## config.mk

```make
export PLATFORM = asap7
export DESIGN_NAME = hazard_control_unit_flat
export DESIGN_NICKNAME = d
export VERILOG_FILES = /design/src/rtl/hazard_control_unit_if.sv /design/src/rtl/hazard_control_unit.sv /design/src/flat_wrapper.sv
export SDC_FILE = /design/constraint.sdc
export NUM_CORES = 1
export LEC_CHECK = 0
export BUFFER_PORTS_ARGS = -buffer_cell BUFx2_ASAP7_75t_R
export CORE_MARGIN = 1.5
export CORE_UTILIZATION = 35
export CORNER = BC
export DETAILED_ROUTE_END_ITERATION = 12
export PLACE_DENSITY = 0.74
export SLEW_MARGIN = 20
export SYNTH_ARGS = -nofsm -noshare
export SYNTH_HDL_FRONTEND = slang
export SYNTH_SLANG_ARGS = --single-unit
export TNS_END_PERCENT = 10
```

## constraint.sdc

```tcl
# times in ps, capacitances in fF
create_clock -name clk -period 230 [get_ports clk]
set_clock_uncertainty 10 [all_clocks]
set_input_delay 11.5 -clock clk [delete_from_list [all_inputs] [get_ports clk]]
set_output_delay 11.5 -clock clk [all_outputs]
set_load 1 [all_outputs]
```

## src/rtl/hazard_control_unit_if.sv

```systemverilog
`default_nettype none
// ============================================================================
// Module   : hazard_control_unit_if
// Brief    : Pipeline-to-hazard-controller signal bundle. The slave modport
//            is the hazard controller; the master modport is the pipeline.
// Revision : 1.0  initial release
// ============================================================================
interface hazard_control_unit_if #(
    parameter int CNT_W = 32
);
    // Register addresses per stage
    logic [4:0]       Rs1D, Rs2D;
    logic [4:0]       Rs1E, Rs2E, RdE;
    logic [4:0]       RdM, RdW;
    // Per-stage control
    logic             RegWriteE, RegWriteM, RegWriteW;
    logic             ResultSrcE;
    logic             PCSrcE;
    logic             MulDivE;
    logic             MdDone;
    // Hazard controller results
    logic [1:0]       ForwardA_E, ForwardB_E;
    logic             StallF, StallD, StallE;
    logic             FlushD, FlushE;
    logic             BubbleM;
    logic             MdStart, MdBusy, MdError;
    logic [CNT_W-1:0] StallCnt, FlushCnt;

    modport slave (
        input  Rs1D, Rs2D, Rs1E, Rs2E, RdE, RdM, RdW,
        input  RegWriteE, RegWriteM, RegWriteW, ResultSrcE, PCSrcE, MulDivE, MdDone,
        output ForwardA_E, ForwardB_E, StallF, StallD, StallE, FlushD, FlushE,
        output BubbleM, MdStart, MdBusy, MdError, StallCnt, FlushCnt
    );

    modport master (
        output Rs1D, Rs2D, Rs1E, Rs2E, RdE, RdM, RdW,
        output RegWriteE, RegWriteM, RegWriteW, ResultSrcE, PCSrcE, MulDivE, MdDone,
        input  ForwardA_E, ForwardB_E, StallF, StallD, StallE, FlushD, FlushE,
        input  BubbleM, MdStart, MdBusy, MdError, StallCnt, FlushCnt
    );
endinterface
`default_nettype wire

```

## src/rtl/hazard_control_unit.sv

```systemverilog
`default_nettype none
// ============================================================================
// Module   : hazard_control_unit
// Brief    : Forwarding selects, load-use stall, branch flush and mul/div
//            sequencing (IDLE/BUSY with timeout) for the 5-stage pipeline.
//            Optional macro HAZARD_PERF_CNT_EN enables the saturating
//            stall/flush performance counters (tied to 0 otherwise).
// Revision : 1.0  initial release
// ============================================================================
module hazard_control_unit #(
    parameter int MD_TIMEOUT = 64,
    parameter int CNT_W      = 32
) (
    input  logic                 clk,
    input  logic                 rst,
    hazard_control_unit_if.slave hz
);

    localparam int                c_TO_W    = $clog2(MD_TIMEOUT);
    localparam logic [c_TO_W-1:0] c_TO_LAST = c_TO_W'(MD_TIMEOUT - 1);

    typedef enum logic [0:0] {
        S_IDLE = 1'b0,
        S_BUSY = 1'b1
    } state_t;

    state_t            r_state;
    state_t            w_nextState;
    logic [c_TO_W-1:0] r_toCnt;
    logic              r_mdError;

    logic       w_lwStall;
    logic [1:0] w_fwdA, w_fwdB;
    logic       w_stallF, w_stallD, w_stallE;
    logic       w_flushD, w_flushE, w_bubbleM;
    logic       w_mdStart, w_mdBusy, w_setError;

    // M stage wins over W stage; x0 is never a forwarding source
    function automatic logic [1:0] fwdSel(
        input logic [4:0] rs,
        input logic       regWriteM,
        input logic [4:0] rdM,
        input logic       regWriteW,
        input logic [4:0] rdW
    );
        if (regWriteM && (rdM != 5'd0) && (rdM == rs))
            return 2'b10;
        else if (regWriteW && (rdW != 5'd0) && (rdW == rs))
            return 2'b01;
        else
            return 2'b00;
    endfunction

    // Forwarding selects and load-use detection, zero latency
    always_comb begin
        w_fwdA    = fwdSel(hz.Rs1E, hz.RegWriteM, hz.RdM, hz.RegWriteW, hz.RdW);
        w_fwdB    = fwdSel(hz.Rs2E, hz.RegWriteM, hz.RdM, hz.RegWriteW, hz.RdW);
        w_lwStall = hz.ResultSrcE && hz.RegWriteE && (hz.RdE != 5'd0) &&
                    ((hz.RdE == hz.Rs1D) || (hz.RdE == hz.Rs2D));
    end

    // FSM state register
    always_ff @(posedge clk or negedge rst) begin
        if (!rst) r_state <= S_IDLE;
        else      r_state <= w_nextState;
    end

    // Next state and hazard controls; branches beat load-use and mul/div
    // issue, and BUSY ignores everything except completion and timeout
    always_comb begin
        w_nextState = r_state;
        w_stallF    = 1'b0;
        w_stallD    = 1'b0;
        w_stallE    = 1'b0;
        w_flushD    = 1'b0;
        w_flushE    = 1'b0;
        w_bubbleM   = 1'b0;
        w_mdStart   = 1'b0;
        w_mdBusy    = 1'b0;
        w_setError  = 1'b0;
        case (r_state)
            S_IDLE: begin
                if (hz.PCSrcE) begin
                    // The dependent/mul-div instruction is squashed anyway
                    w_flushD = 1'b1;
                    w_flushE = 1'b1;
                end else if (hz.MulDivE) begin
                    // Front end already frozen, so a coincident load-use needs no flush
                    w_mdStart   = 1'b1;
                    w_stallF    = 1'b1;
                    w_stallD    = 1'b1;
                    w_stallE    = 1'b1;
                    w_bubbleM   = 1'b1;
                    w_nextState = S_BUSY;
                end else if (w_lwStall) begin
                    w_stallF = 1'b1;
                    w_stallD = 1'b1;
                    w_flushE = 1'b1;
                end
            end
            S_BUSY: begin
                w_mdBusy = 1'b1;
                if (hz.MdDone) begin
                    // Release this cycle so the result moves to M at the next edge
                    w_nextState = S_IDLE;
                end else if (r_toCnt == c_TO_LAST) begin
                    w_setError  = 1'b1;
                    w_nextState = S_IDLE;
                end else begin
                    w_stallF  = 1'b1;
                    w_stallD  = 1'b1;
                    w_stallE  = 1'b1;
                    w_bubbleM = 1'b1;
                end
            end
            default: w_nextState = S_IDLE;
        endcase
    end

    // Timeout counter: zero while idle, counts every BUSY cycle
    always_ff @(posedge clk or negedge rst) begin
        if (!rst)                  r_toCnt <= '0;
        else if (r_state == S_IDLE) r_toCnt <= '0;
        else                       r_toCnt <= r_toCnt + 1'b1;
    end

    // Sticky timeout flag, cleared only by reset
    always_ff @(posedge clk or negedge rst) begin
        if (!rst)            r_mdError <= 1'b0;
        else if (w_setError) r_mdError <= 1'b1;
    end

    // Every output reads 0 while reset is held, even the combinational ones
    assign hz.ForwardA_E = rst ? w_fwdA : 2'b00;
    assign hz.ForwardB_E = rst ? w_fwdB : 2'b00;
    assign hz.StallF     = rst & w_stallF;
    assign hz.StallD     = rst & w_stallD;
    assign hz.StallE     = rst & w_stallE;
    assign hz.FlushD     = rst & w_flushD;
    assign hz.FlushE     = rst & w_flushE;
    assign hz.BubbleM    = rst & w_bubbleM;
    assign hz.MdStart    = rst & w_mdStart;
    assign hz.MdBusy     = rst & w_mdBusy;
    assign hz.MdError    = r_mdError;

`ifdef HAZARD_PERF_CNT_EN
    logic [CNT_W-1:0] r_stallCnt, r_flushCnt;

    // Saturating performance counters
    always_ff @(posedge clk or negedge rst) begin
        if (!rst) begin
            r_stallCnt <= '0;
            r_flushCnt <= '0;
        end else begin
            if (w_stallF && (r_stallCnt != {CNT_W{1'b1}}))
                r_stallCnt <= r_stallCnt + CNT_W'(1);
            if ((w_flushD || w_flushE) && (r_flushCnt != {CNT_W{1'b1}}))
                r_flushCnt <= r_flushCnt + CNT_W'(1);
        end
    end

    assign hz.StallCnt = r_stallCnt;
    assign hz.FlushCnt = r_flushCnt;
`else
    assign hz.StallCnt = '0;
    assign hz.FlushCnt = '0;
`endif

endmodule
`default_nettype wire

```

## src/flat_wrapper.sv

```systemverilog
// flat-port wrapper written by rule: the top's interface ports become plain ports
module hazard_control_unit_flat 
#(
    parameter int MD_TIMEOUT = 64,
    parameter int CNT_W      = 32
)
  (clk, rst, hz_Rs1D, hz_Rs2D, hz_Rs1E, hz_Rs2E, hz_RdE, hz_RdM, hz_RdW, hz_RegWriteE, hz_RegWriteM, hz_RegWriteW, hz_ResultSrcE, hz_PCSrcE, hz_MulDivE, hz_MdDone, hz_ForwardA_E, hz_ForwardB_E, hz_StallF, hz_StallD, hz_StallE, hz_FlushD, hz_FlushE, hz_BubbleM, hz_MdStart, hz_MdBusy, hz_MdError, hz_StallCnt, hz_FlushCnt);
  hazard_control_unit_if #(.CNT_W(CNT_W)) hz_i ();
  input  logic clk;
  input  logic rst;
  input wire logic [$bits(hz_i.Rs1D)-1:0] hz_Rs1D;
  input wire logic [$bits(hz_i.Rs2D)-1:0] hz_Rs2D;
  input wire logic [$bits(hz_i.Rs1E)-1:0] hz_Rs1E;
  input wire logic [$bits(hz_i.Rs2E)-1:0] hz_Rs2E;
  input wire logic [$bits(hz_i.RdE)-1:0] hz_RdE;
  input wire logic [$bits(hz_i.RdM)-1:0] hz_RdM;
  input wire logic [$bits(hz_i.RdW)-1:0] hz_RdW;
  input wire logic [$bits(hz_i.RegWriteE)-1:0] hz_RegWriteE;
  input wire logic [$bits(hz_i.RegWriteM)-1:0] hz_RegWriteM;
  input wire logic [$bits(hz_i.RegWriteW)-1:0] hz_RegWriteW;
  input wire logic [$bits(hz_i.ResultSrcE)-1:0] hz_ResultSrcE;
  input wire logic [$bits(hz_i.PCSrcE)-1:0] hz_PCSrcE;
  input wire logic [$bits(hz_i.MulDivE)-1:0] hz_MulDivE;
  input wire logic [$bits(hz_i.MdDone)-1:0] hz_MdDone;
  output wire logic [$bits(hz_i.ForwardA_E)-1:0] hz_ForwardA_E;
  output wire logic [$bits(hz_i.ForwardB_E)-1:0] hz_ForwardB_E;
  output wire logic [$bits(hz_i.StallF)-1:0] hz_StallF;
  output wire logic [$bits(hz_i.StallD)-1:0] hz_StallD;
  output wire logic [$bits(hz_i.StallE)-1:0] hz_StallE;
  output wire logic [$bits(hz_i.FlushD)-1:0] hz_FlushD;
  output wire logic [$bits(hz_i.FlushE)-1:0] hz_FlushE;
  output wire logic [$bits(hz_i.BubbleM)-1:0] hz_BubbleM;
  output wire logic [$bits(hz_i.MdStart)-1:0] hz_MdStart;
  output wire logic [$bits(hz_i.MdBusy)-1:0] hz_MdBusy;
  output wire logic [$bits(hz_i.MdError)-1:0] hz_MdError;
  output wire logic [$bits(hz_i.StallCnt)-1:0] hz_StallCnt;
  output wire logic [$bits(hz_i.FlushCnt)-1:0] hz_FlushCnt;
  assign hz_i.Rs1D = hz_Rs1D;
  assign hz_i.Rs2D = hz_Rs2D;
  assign hz_i.Rs1E = hz_Rs1E;
  assign hz_i.Rs2E = hz_Rs2E;
  assign hz_i.RdE = hz_RdE;
  assign hz_i.RdM = hz_RdM;
  assign hz_i.RdW = hz_RdW;
  assign hz_i.RegWriteE = hz_RegWriteE;
  assign hz_i.RegWriteM = hz_RegWriteM;
  assign hz_i.RegWriteW = hz_RegWriteW;
  assign hz_i.ResultSrcE = hz_ResultSrcE;
  assign hz_i.PCSrcE = hz_PCSrcE;
  assign hz_i.MulDivE = hz_MulDivE;
  assign hz_i.MdDone = hz_MdDone;
  assign hz_ForwardA_E = hz_i.ForwardA_E;
  assign hz_ForwardB_E = hz_i.ForwardB_E;
  assign hz_StallF = hz_i.StallF;
  assign hz_StallD = hz_i.StallD;
  assign hz_StallE = hz_i.StallE;
  assign hz_FlushD = hz_i.FlushD;
  assign hz_FlushE = hz_i.FlushE;
  assign hz_BubbleM = hz_i.BubbleM;
  assign hz_MdStart = hz_i.MdStart;
  assign hz_MdBusy = hz_i.MdBusy;
  assign hz_MdError = hz_i.MdError;
  assign hz_StallCnt = hz_i.StallCnt;
  assign hz_FlushCnt = hz_i.FlushCnt;
  hazard_control_unit #(.MD_TIMEOUT(MD_TIMEOUT), .CNT_W(CNT_W)) u_core (.clk(clk), .rst(rst), .hz(hz_i));
endmodule
```

==> results of run 1 <==
registers in the layout, summed over array words and instances, names as in the netlist:
register / count
u_core.r_toCnt: 6
u_core.r_state: 1
u_core.hz.MdError: 1
placed cells by master, fill, tap and decap left out, drive strengths merged, types with 2 or more instances in the layout:
cell,instances
AND2,6
AND3,7
AND4,4
AND5,3
AO32,2
BUF,70
DFFASRHQN,8
INV,5
NAND2,5
OAI21,2
OR3,3
OR5,6
TIEHI,8
TIELO,64
XNOR2,15
XOR2,17
repair_timing:
item,4_1_cts,5_1_grt
hold buffers,4,1
resized for setup,0,0
hold endpoints to repair,10,1
setup buffers,1,3
pin swaps,0,1
endpoints found under the setup margin,2,2
per-layer routing:
| metal | vias up | GRT usage | wire length [um] |
|---|---|---|---|
| M4 | 70 | 0.03926 | 72 |
| M7 | - | 0 | 0 |
| M5 | 0 | 0.04111 | 66 |
| M6 | 0 | 0 | 0 |
| M1 | 530 | - | - |
| M3 | 150 | 0.09859 | 193 |
| M2 | 643 | 0.07659 | 129 |
cell families after synthesis:
family,count (synthesis),share of synthesized area
buffers and inverters,74,0.2938
and+or+nand+nor,37,0.2094
xor gates and xnor gates,32,0.2857
DFF,8,0.1688
AOI/OAI and AO/OA,6,0.03734
other,2,0.004870
worst min-delay path, stage by stage:
cell	delay, ps
BUFx2	10
BUFx2	13
OR3x4	14
NAND2x1	5
worst min-delay path by stage:
| stage | startpoint | endpoint | slack [ps] | cells after the start |
|---|---|---|---|---|
| after global placement | rst | u_core.hz.MdError | 7 | 1 |
| after floorplan | rst | u_core.hz.MdError | -15 | 0 |
| after detailed placement | rst | u_core.hz.MdError | 7 | 1 |
| after CTS | hz_PCSrcE | u_core.r_state | 0.03 | 3 |
| after global routing | hz_MdDone | u_core.hz.MdError | 4 | 4 |
| final | hz_MdDone | u_core.hz.MdError | 4 | 4 |
layout make-up:
cell class	count	area [um^2]
Inverter	5	0.2187
Fill cell	275	27.37
Multi-Input combinational cell	75	9.564
Tap cell	52	1.516
Timing Repair Buffer	67	4.972
Clock buffer	3	0.2187
Tie cell	72	3.149
Sequential cell	8	3.033
power groups by stage:
| stage | registers, W | logic (W) | clock network, W |
|---|---|---|---|
| 3_5_place_dp | 0.0000402 | 0.0000929 | 0 |
| 6_report | 0.0000394 | 0.0000972 | 0.0000342 |
| 2_1_floorplan | 0.0000400 | 0.0000855 | 0 |
| 3_3_place_gp | 0.0000402 | 0.0000922 | 0 |
| 5_1_grt | 0.0000396 | 0.000102 | 0.0000368 |
| 4_1_cts | 0.0000394 | 0.0000949 | 0.0000351 |
through the flow:
step	cells	area [um^2]	util	setup slack (ps)	total power, W
after floorplan	229	21.02	-	18.32	0.0001255
after global placement	270	21.74	0.4344	29.25	0.0001324
final	282	22.67	0.4531	5.264	0.0001709
after detailed placement	270	21.74	0.4344	28.13	0.0001332
after CTS	278	22.34	0.4464	2.560	0.0001694
after global routing	282	22.67	0.4531	0.2905	0.0001788
==> results_dict.tcl, run 1 <==
set metrics [dict create \
    synth-seq-area-share 0.1688 \
    power_density_nw_per_um2 7537 \
    worstPathMaxFanout 4 \
    reg2reg_setup_slack_ps 56 \
    startpoint_type "flip-flop" \
    grt_pass1_wl_um 649 \
    clockPowerShare 0.200 \
    rsz0062_at_grt "no" \
    relSlewSlack 0.8571 \
    ys_ff_latch 8 \
    grt_pass1_vias 1436 \
    synth_warnings 1 \
    share_seq_of_total_power 0.231 \
    synthArstFlopShare 1.000 \
    rows 26 \
    globalplace.congestion 0.5429 \
    netSwitchingPower_w 0.00006056 \
    synthTopCellsByCount "BUFx2 (67), XOR2x2 (17), XNOR2x2 (15)" \
    critPathMaxStageDelay_ps 44 \
    antennaDiodeCount 0 \
    cap_violations 0 \
    grt_overflow_total 0 \
    cts_tree "built" \
    nets 276 \
    dp_hpwl_um 420.5 \
    path_cells "OR4x2, OR3x2, AO32x1, AO32x1, BUFx2" \
    portBuffers 56 \
    die_area_um2 103.3 \
    period_needed_ps 224.7 \
    r2r_start "u_core.r_toCnt[3]" \
    hold_class "in2reg" \
    report.final.hold_viol_count 0 \
    fin_tns_setup_ps 0 \
    numCtsBuffers 3 \
    comb_power_share 0.569 \
    synthToLayoutAreaGrowth_pct 26.21 \
    yosysMostFrequentCell "BUFx2" \
    grt_max_degree 12 \
    root_buffer "BUFx2" \
    synth.area.top_cells "BUFx2 (27%), DFFASRHQNx1 (17%), XOR2x2 (15%), XNOR2x2 (13%), OR5x1 (3.9%)" \
    cts_max_level 1 \
    drtIter0Drc 3 \
    drc_errors 0 \
    drv_slew 0 \
    crit_family "simple AND/OR/NAND/NOR gates" \
    synth_cells 159 \
    netlist.area_leader.share 0.2719 \
    antenna_left 0 \
    syn_avg_cell_area_um2 0.1130 \
    outcome "complete, no violations" \
    clock_sinks 8 \
    endpoint_kind "primary output" \
    reg2reg_depth 4 \
    core_area_um2 50.04 \
    p_sw_frac 0.3544 \
    grt.total_usage 0.05138 \
    p_int_w 0.0001103 \
    die_y_um 10.16 \
    vias 1393 \
    synth_area_um2 17.96 \
    drt_wl_total_um 461 \
    ios 121 \
    synth_cell_types 23 \
    firstDrtPassIters 3 \
    synth-main-ff-cell "DFFASRHQNx1" \
    endpoint "hz_StallD" \
    clock_latency_ps 27 \
    clk_pin_slew_worst_paths_ps 11 \
    critPathKind "reg2out" \
    finalCritPeriodShare 0.9771 \
    cp_common_cell "AO32x1" \
    worstPathRequired_ps 209 \
    tightest_slew_ps 45.72 \
    path_buf_inv 1 \
    setup_violations 0 \
    drive_gt1_frac 0.4913 \
    vias_per_cell 4.940 \
    hold_ws_ps 4.329 \
    startpoint "u_core.r_toCnt[3]" \
    power.leakage_nw 12.95 \
    critPathArrivalTime_ps 203 \
    wl_per_cell_um 1.635 \
    die-width_um 10.16 \
    crit_slowest_cell "DFFASRHQNx1" \
    ir_drop_uv 1387 \
    initial_core_util 0.3590 \
    r2r_end "u_core.hz.MdError" \
    synth_area_leader_cell "BUFx2" \
    cp.depth 5 \
    clk_path_buf_depth 2 \
    max_freq_mhz 4450 \
]
(Power assumes the default switching activity.)
==> run 2, diff against run 1 <==
CELL_PAD_IN_SITES_DETAIL_PLACEMENT = 1   (was not set)
CELL_PAD_IN_SITES_GLOBAL_PLACEMENT = 1   (was not set)
CORE_UTILIZATION = 28   (was 35)
PLACE_DENSITY = 0.84   (was 0.74)
==> run 2 against run 1 <==
Global-route usage is 0.16 points lower. Combinational power about the same. Non-clock buffer count stayed put. Sequential share of layout area shrank 0.10 points. Clock power barely moved. Routed wire length increased by 9.3%. Largest cell class unchanged. Die area grew 17%. First-iteration DRC count grew to 5.0 times the previous value. Sequential power about the same. Worst setup slack gained 0.64 ps. Cell count up 2.1%. Critical endpoint is now hz_StallF. Final area grew 0.77%.
==> results_dict.tcl, run 2 (synthesis results as in run 1) <==
set metrics [dict create \
    period_needed_ps 224.1 \
    cp_common_cell "AO32x1" \
    drive_gt1_frac 0.4913 \
    drt_wl_total_um 504 \
    antenna_left 0 \
    vias 1367 \
    cap_violations 0 \
    synthToLayoutAreaGrowth_pct 27.19 \
    report.final.hold_viol_count 0 \
    path_cells "OR4x2, OR3x2, AO32x1, AO32x1, BUFx2" \
    die_y_um 11.01 \
    grt_pass1_vias 1475 \
    startpoint_type "flip-flop" \
    clock_latency_ps 27 \
    endpoint_kind "primary output" \
    outcome "complete, no violations" \
    fin_tns_setup_ps 0 \
    power_density_nw_per_um2 7489 \
    portBuffers 56 \
    grt_overflow_total 0 \
    grt_pass1_wl_um 770 \
    final_area_um2 22.85 \
    critPathKind "reg2out" \
    crit_slowest_cell "DFFASRHQNx1" \
    critPathArrivalTime_ps 203 \
    root_buffer "BUFx2" \
    clk_pin_slew_worst_paths_ps 11 \
    core_area_um2 62.58 \
    dp_hpwl_um 468.8 \
    drtIter0Drc 15 \
    die_area_um2 121.2 \
    grt.total_usage 0.04980 \
    rows 29 \
    relSlewSlack 0.8531 \
    initial_core_util 0.2871 \
    r2r_end "u_core.hz.MdError" \
    clk_path_buf_depth 2 \
    largest_reg_flops 6 \
    drc_errors 0 \
    finalCritPeriodShare 0.9743 \
    worstPathMaxFanout 3 \
    path_buf_inv 1 \
    max_freq_mhz 4462 \
    drt-m2-wl_um 159 \
    regMostFlops "u_core.r_toCnt" \
    r2r_start "u_core.r_toCnt[3]" \
    ios 121 \
    wl_m3_um 215 \
    hold-path-cell-count 4 \
    die-width_um 11.01 \
    placed_cell_area_um2 21.91 \
    holdCritStartpoint "hz_MdDone" \
    ir_drop_uv 1293 \
    cts_tree "built" \
    layout_common_cells "TIELOx1 (64), BUFx2 (64), XOR2x2 (17)" \
    reg2reg_depth 4 \
    nets 276 \
    wl_per_cell_um 1.750 \
    worstPathRequired_ps 209 \
    firstDrtPassIters 2 \
    reg2reg_setup_slack_ps 59 \
    critPathMaxStageDelay_ps 43 \
    setup_violations 0 \
    globalplace.congestion 0.5135 \
    vias_per_cell 4.747 \
    antennaDiodeCount 0 \
    hold_class "in2reg" \
    m4_length_um 75 \
    power.leakage_nw 12.98 \
    numCtsBuffers 3 \
    clock_sinks 8 \
    tightest_slew_ps 47.00 \
    crit_family "simple AND/OR/NAND/NOR gates" \
    drv_slew 0 \
    grt_max_degree 12 \
    whs_endpoint "u_core.hz.MdError" \
    cts_max_level 1 \
]
[run 2: worst max path at each step]
stage / startpoint / end / slack, ps / cells past startpoint
6_report: u_core.r_toCnt[3] / hz_StallF / 6 / 5
5_1_grt: u_core.r_toCnt[1] / hz_StallF / -0.3 / 5
3_3_place_gp: u_core.r_toCnt[2] / hz_StallF / 29 / 5
3_5_place_dp: u_core.r_toCnt[2] / hz_StallF / 26 / 5
2_1_floorplan: u_core.r_toCnt[0] / hz_StallF / 18 / 6
4_1_cts: u_core.r_toCnt[0] / hz_StallF / 3 / 5
[run 2: repair_timing]
action | 4_1_cts | 5_1_grt
pin swaps | 0 | 4
hold buffers | 5 | 0
hold endpoints to repair | 10 | 0
gates resized for setup | 0 | 0
setup buffers | 1 | 3
setup endpoints to repair | 2 | 2
[run 2: cell type report]
| type | count | area (um^2) |
|---|---|---|
| Multi-Input combinational cell | 75 | 9.564 |
| Sequential cell | 8 | 3.033 |
| Fill cell | 439 | 39.73 |
| Clock buffer | 3 | 0.2187 |
| Inverter | 5 | 0.2187 |
| Tie cell | 72 | 3.149 |
| Timing Repair Buffer | 67 | 4.972 |
| Tap cell | 58 | 1.691 |
[run 2: metrics by stage]
stage               hold WS, ps  power [W]  worst slack [ps]  cells  utilization
detailed placement        7.122  0.0001338             25.87    276       0.3502
finish                    4.444  0.0001711             5.901    288       0.3651
floorplan                -15.40  0.0001255             18.32    229            -
CTS                       4.103  0.0001707             2.823    285       0.3609
global placement          6.665  0.0001327             28.57    276       0.3502
global route              4.572  0.0001795           -0.3461    288       0.3651
[run 2: power breakdown]
part           internal [W]  switching (W)   total, W  leakage [nW]
registers         0.0000369     0.00000261  0.0000395         0.852
logic             0.0000555      0.0000415  0.0000971          12.0
clock network     0.0000174      0.0000171  0.0000345         0.130
[run 2: per-layer routing]
metal  part of all wire  track usage  vias up
M4                 0.15      0.03811       62
M7                    0            0        -
M2                 0.32      0.08316      632
M6                    0            0        0
M1                    -            -      530
M3                 0.43      0.09240      143
M5                 0.11      0.03327        0
[run 2: tightest hold or removal path: stages]
cell	delay (ps)
BUFx2	10
BUFx2	13
OR3x4	14
NAND2x1	5
==> run 3, diff against run 2 <==
REMOVE_ABC_BUFFERS = 1   (was not set)
clock period = 240 ps   (was 230 ps; I/O delays follow)
==> run 3 against run 2 <==
Via count increased by 2.5%. Cell count decreased by 1.0%. Sequential share of layout area increased by 0.15 points. Critical path depth unchanged. Register-to-register slack improved by 3 ps. Largest cell class unchanged.
==> results_dict.tcl, run 3 (synthesis results as in run 1) <==
set metrics [dict create \
    regMostFlops "u_core.r_toCnt" \
    cts_tree "built" \
    ir_drop_uv 870.1 \
    report.final.hold_viol_count 0 \
    grt_pass1_vias 1447 \
    startpoint_type "flip-flop" \
    grt_max_degree 12 \
    place_inst 274 \
    wl_per_cell_um 1.712 \
    vias 1401 \
    drtIter0Drc 9 \
    power.leakage_nw 12.59 \
    die_area_um2 121.2 \
    die-width_um 11.01 \
    layout_common_cells "TIELOx1 (64), BUFx2 (63), XOR2x2 (17)" \
    clock_latency_ps 28 \
    whs_endpoint "u_core.r_state" \
    firstDrtPassIters 6 \
    critPathKind "reg2out" \
    fin_tns_setup_ps 0 \
    clock_sinks 8 \
    holdCritStartpoint "hz_PCSrcE" \
    path_buf_inv 1 \
    numCtsBuffers 3 \
    cp_common_cell "AO32x1" \
    layoutNonFillerInstCount 285 \
    hold-path-cell-count 3 \
    crit_slowest_cell "DFFASRHQNx1" \
    critPathArrivalTime_ps 210 \
    grt.total_usage 0.04715 \
    synthToLayoutAreaGrowth_pct 25.81 \
    cap_violations 0 \
    ios 121 \
    period_needed_ps 232.0 \
    n_fill_cell 431 \
    root_buffer "BUFx2" \
    reg2reg_setup_slack_ps 62 \
    grt_overflow_total 0 \
    r2r_start "u_core.r_toCnt[1]" \
    die_y_um 11.01 \
    grt_pass1_wl_um 738 \
    rsz0062_at_grt "no" \
    drt-m2-wl_um 160 \
    hold_ws_ps 1.532 \
    vias_per_cell 4.916 \
    worstPathRequired_ps 218 \
    outcome "complete, no violations" \
    tightest_slew_ps 47.23 \
    antennaDiodeCount 0 \
    portBuffers 56 \
    globalplace.congestion 0.5398 \
    cts_max_level 1 \
    final_common_cell "TIELOx1" \
    r2r_end "u_core.hz.MdError" \
    setup_violations 0 \
    antenna_left 0 \
    initial_core_util 0.2871 \
    hold_class "in2reg" \
    critPathMaxStageDelay_ps 46 \
    layout_setup_ws_ps 7.971 \
    placed_cell_area_um2 21.74 \
    power_density_nw_per_um2 7269 \
    rows 29 \
    worstPathMaxFanout 4 \
    dp_hpwl_um 448.3 \
    max_freq_mhz 4310 \
    m4_length_um 63 \
    drc_errors 0 \
    drt_wl_total_um 488 \
    drive_gt1_frac 0.4846 \
    clk_path_buf_depth 2 \
    wl_m3_um 208 \
    final_area_um2 22.60 \
    endpoint_kind "primary output" \
    path_cells "OR4x2, OR3x2, AO32x1, AO32x1, BUFx2" \
    drv_slew 0 \
    clk_pin_slew_worst_paths_ps 12 \
    nets 273 \
    pre_cts_ws_ps 29.56 \
    crit_family "simple AND/OR/NAND/NOR gates" \
    finalCritPeriodShare 0.9668 \
    reg2reg_depth 4 \
    largest_reg_flops 6 \
    relSlewSlack 0.8524 \
    core_area_um2 62.58 \
]
## run 3: through the flow
stage	power, W	util
after floorplan	0.00009383	-
after global placement	0.0001251	0.3474
after detailed placement	0.0001258	0.3474
after CTS	0.0001614	0.3569
after global routing	0.0001721	0.3611
final	0.0001643	0.3611
## run 3: repair_timing
action | in CTS | in global routing
resized for setup | 0 | 0
hold buffers | 4 | 0
setup endpoints to repair | 2 | 2
setup buffers | 1 | 3
hold endpoints to repair | 10 | 0
## run 3: area by class of cell
| cell class | instances | area, um^2 | share of cell area |
|---|---|---|---|
| Tap cell | 58 | 1.691 | 0.07484 |
| Multi-Input combinational cell | 75 | 9.564 | 0.4232 |
| Timing Repair Buffer | 64 | 4.724 | 0.2090 |
| Inverter | 5 | 0.2187 | 0.009677 |
| Clock buffer | 3 | 0.2187 | 0.009677 |
| Sequential cell | 8 | 3.033 | 0.1342 |
| Tie cell | 72 | 3.149 | 0.1394 |
## run 3: power breakdown
part	internal, W	total (W)	leakage [nW]	switching, W
registers	0.0000353	0.0000381	0.852	0.00000276
logic	0.0000534	0.0000930	11.6	0.0000397
clock network	0.0000167	0.0000332	0.130	0.0000164
total	0.000105	0.000164	12.6	0.0000589
## run 3: per-layer routing
metal  part of all wire  global-route usage
M7                    0                   0
M6                    0                   0
M5                 0.11             0.03225
M4                 0.13             0.03351
M3                 0.43             0.08787
M2                 0.33             0.07990
## run 3: worst reg2reg max path, delay by kind of cell (launching register included)
kind	cells	stage delay (ps)
flip-flops	1	46
AND/OR/NAND/NOR	4	109
## run 3: worst max path at each step
stage	slack, ps	from	to	depth (start not counted)
after global placement	32	u_core.r_toCnt[0]	hz_StallF	5
final	8	u_core.r_toCnt[1]	hz_StallF	5
after floorplan	50	u_core.r_toCnt[0]	hz_StallD	4
after CTS	1	u_core.r_toCnt[1]	hz_StallF	5
after detailed placement	30	u_core.r_toCnt[0]	hz_StallF	5
after global routing	0.9	u_core.r_toCnt[1]	hz_StallF	5
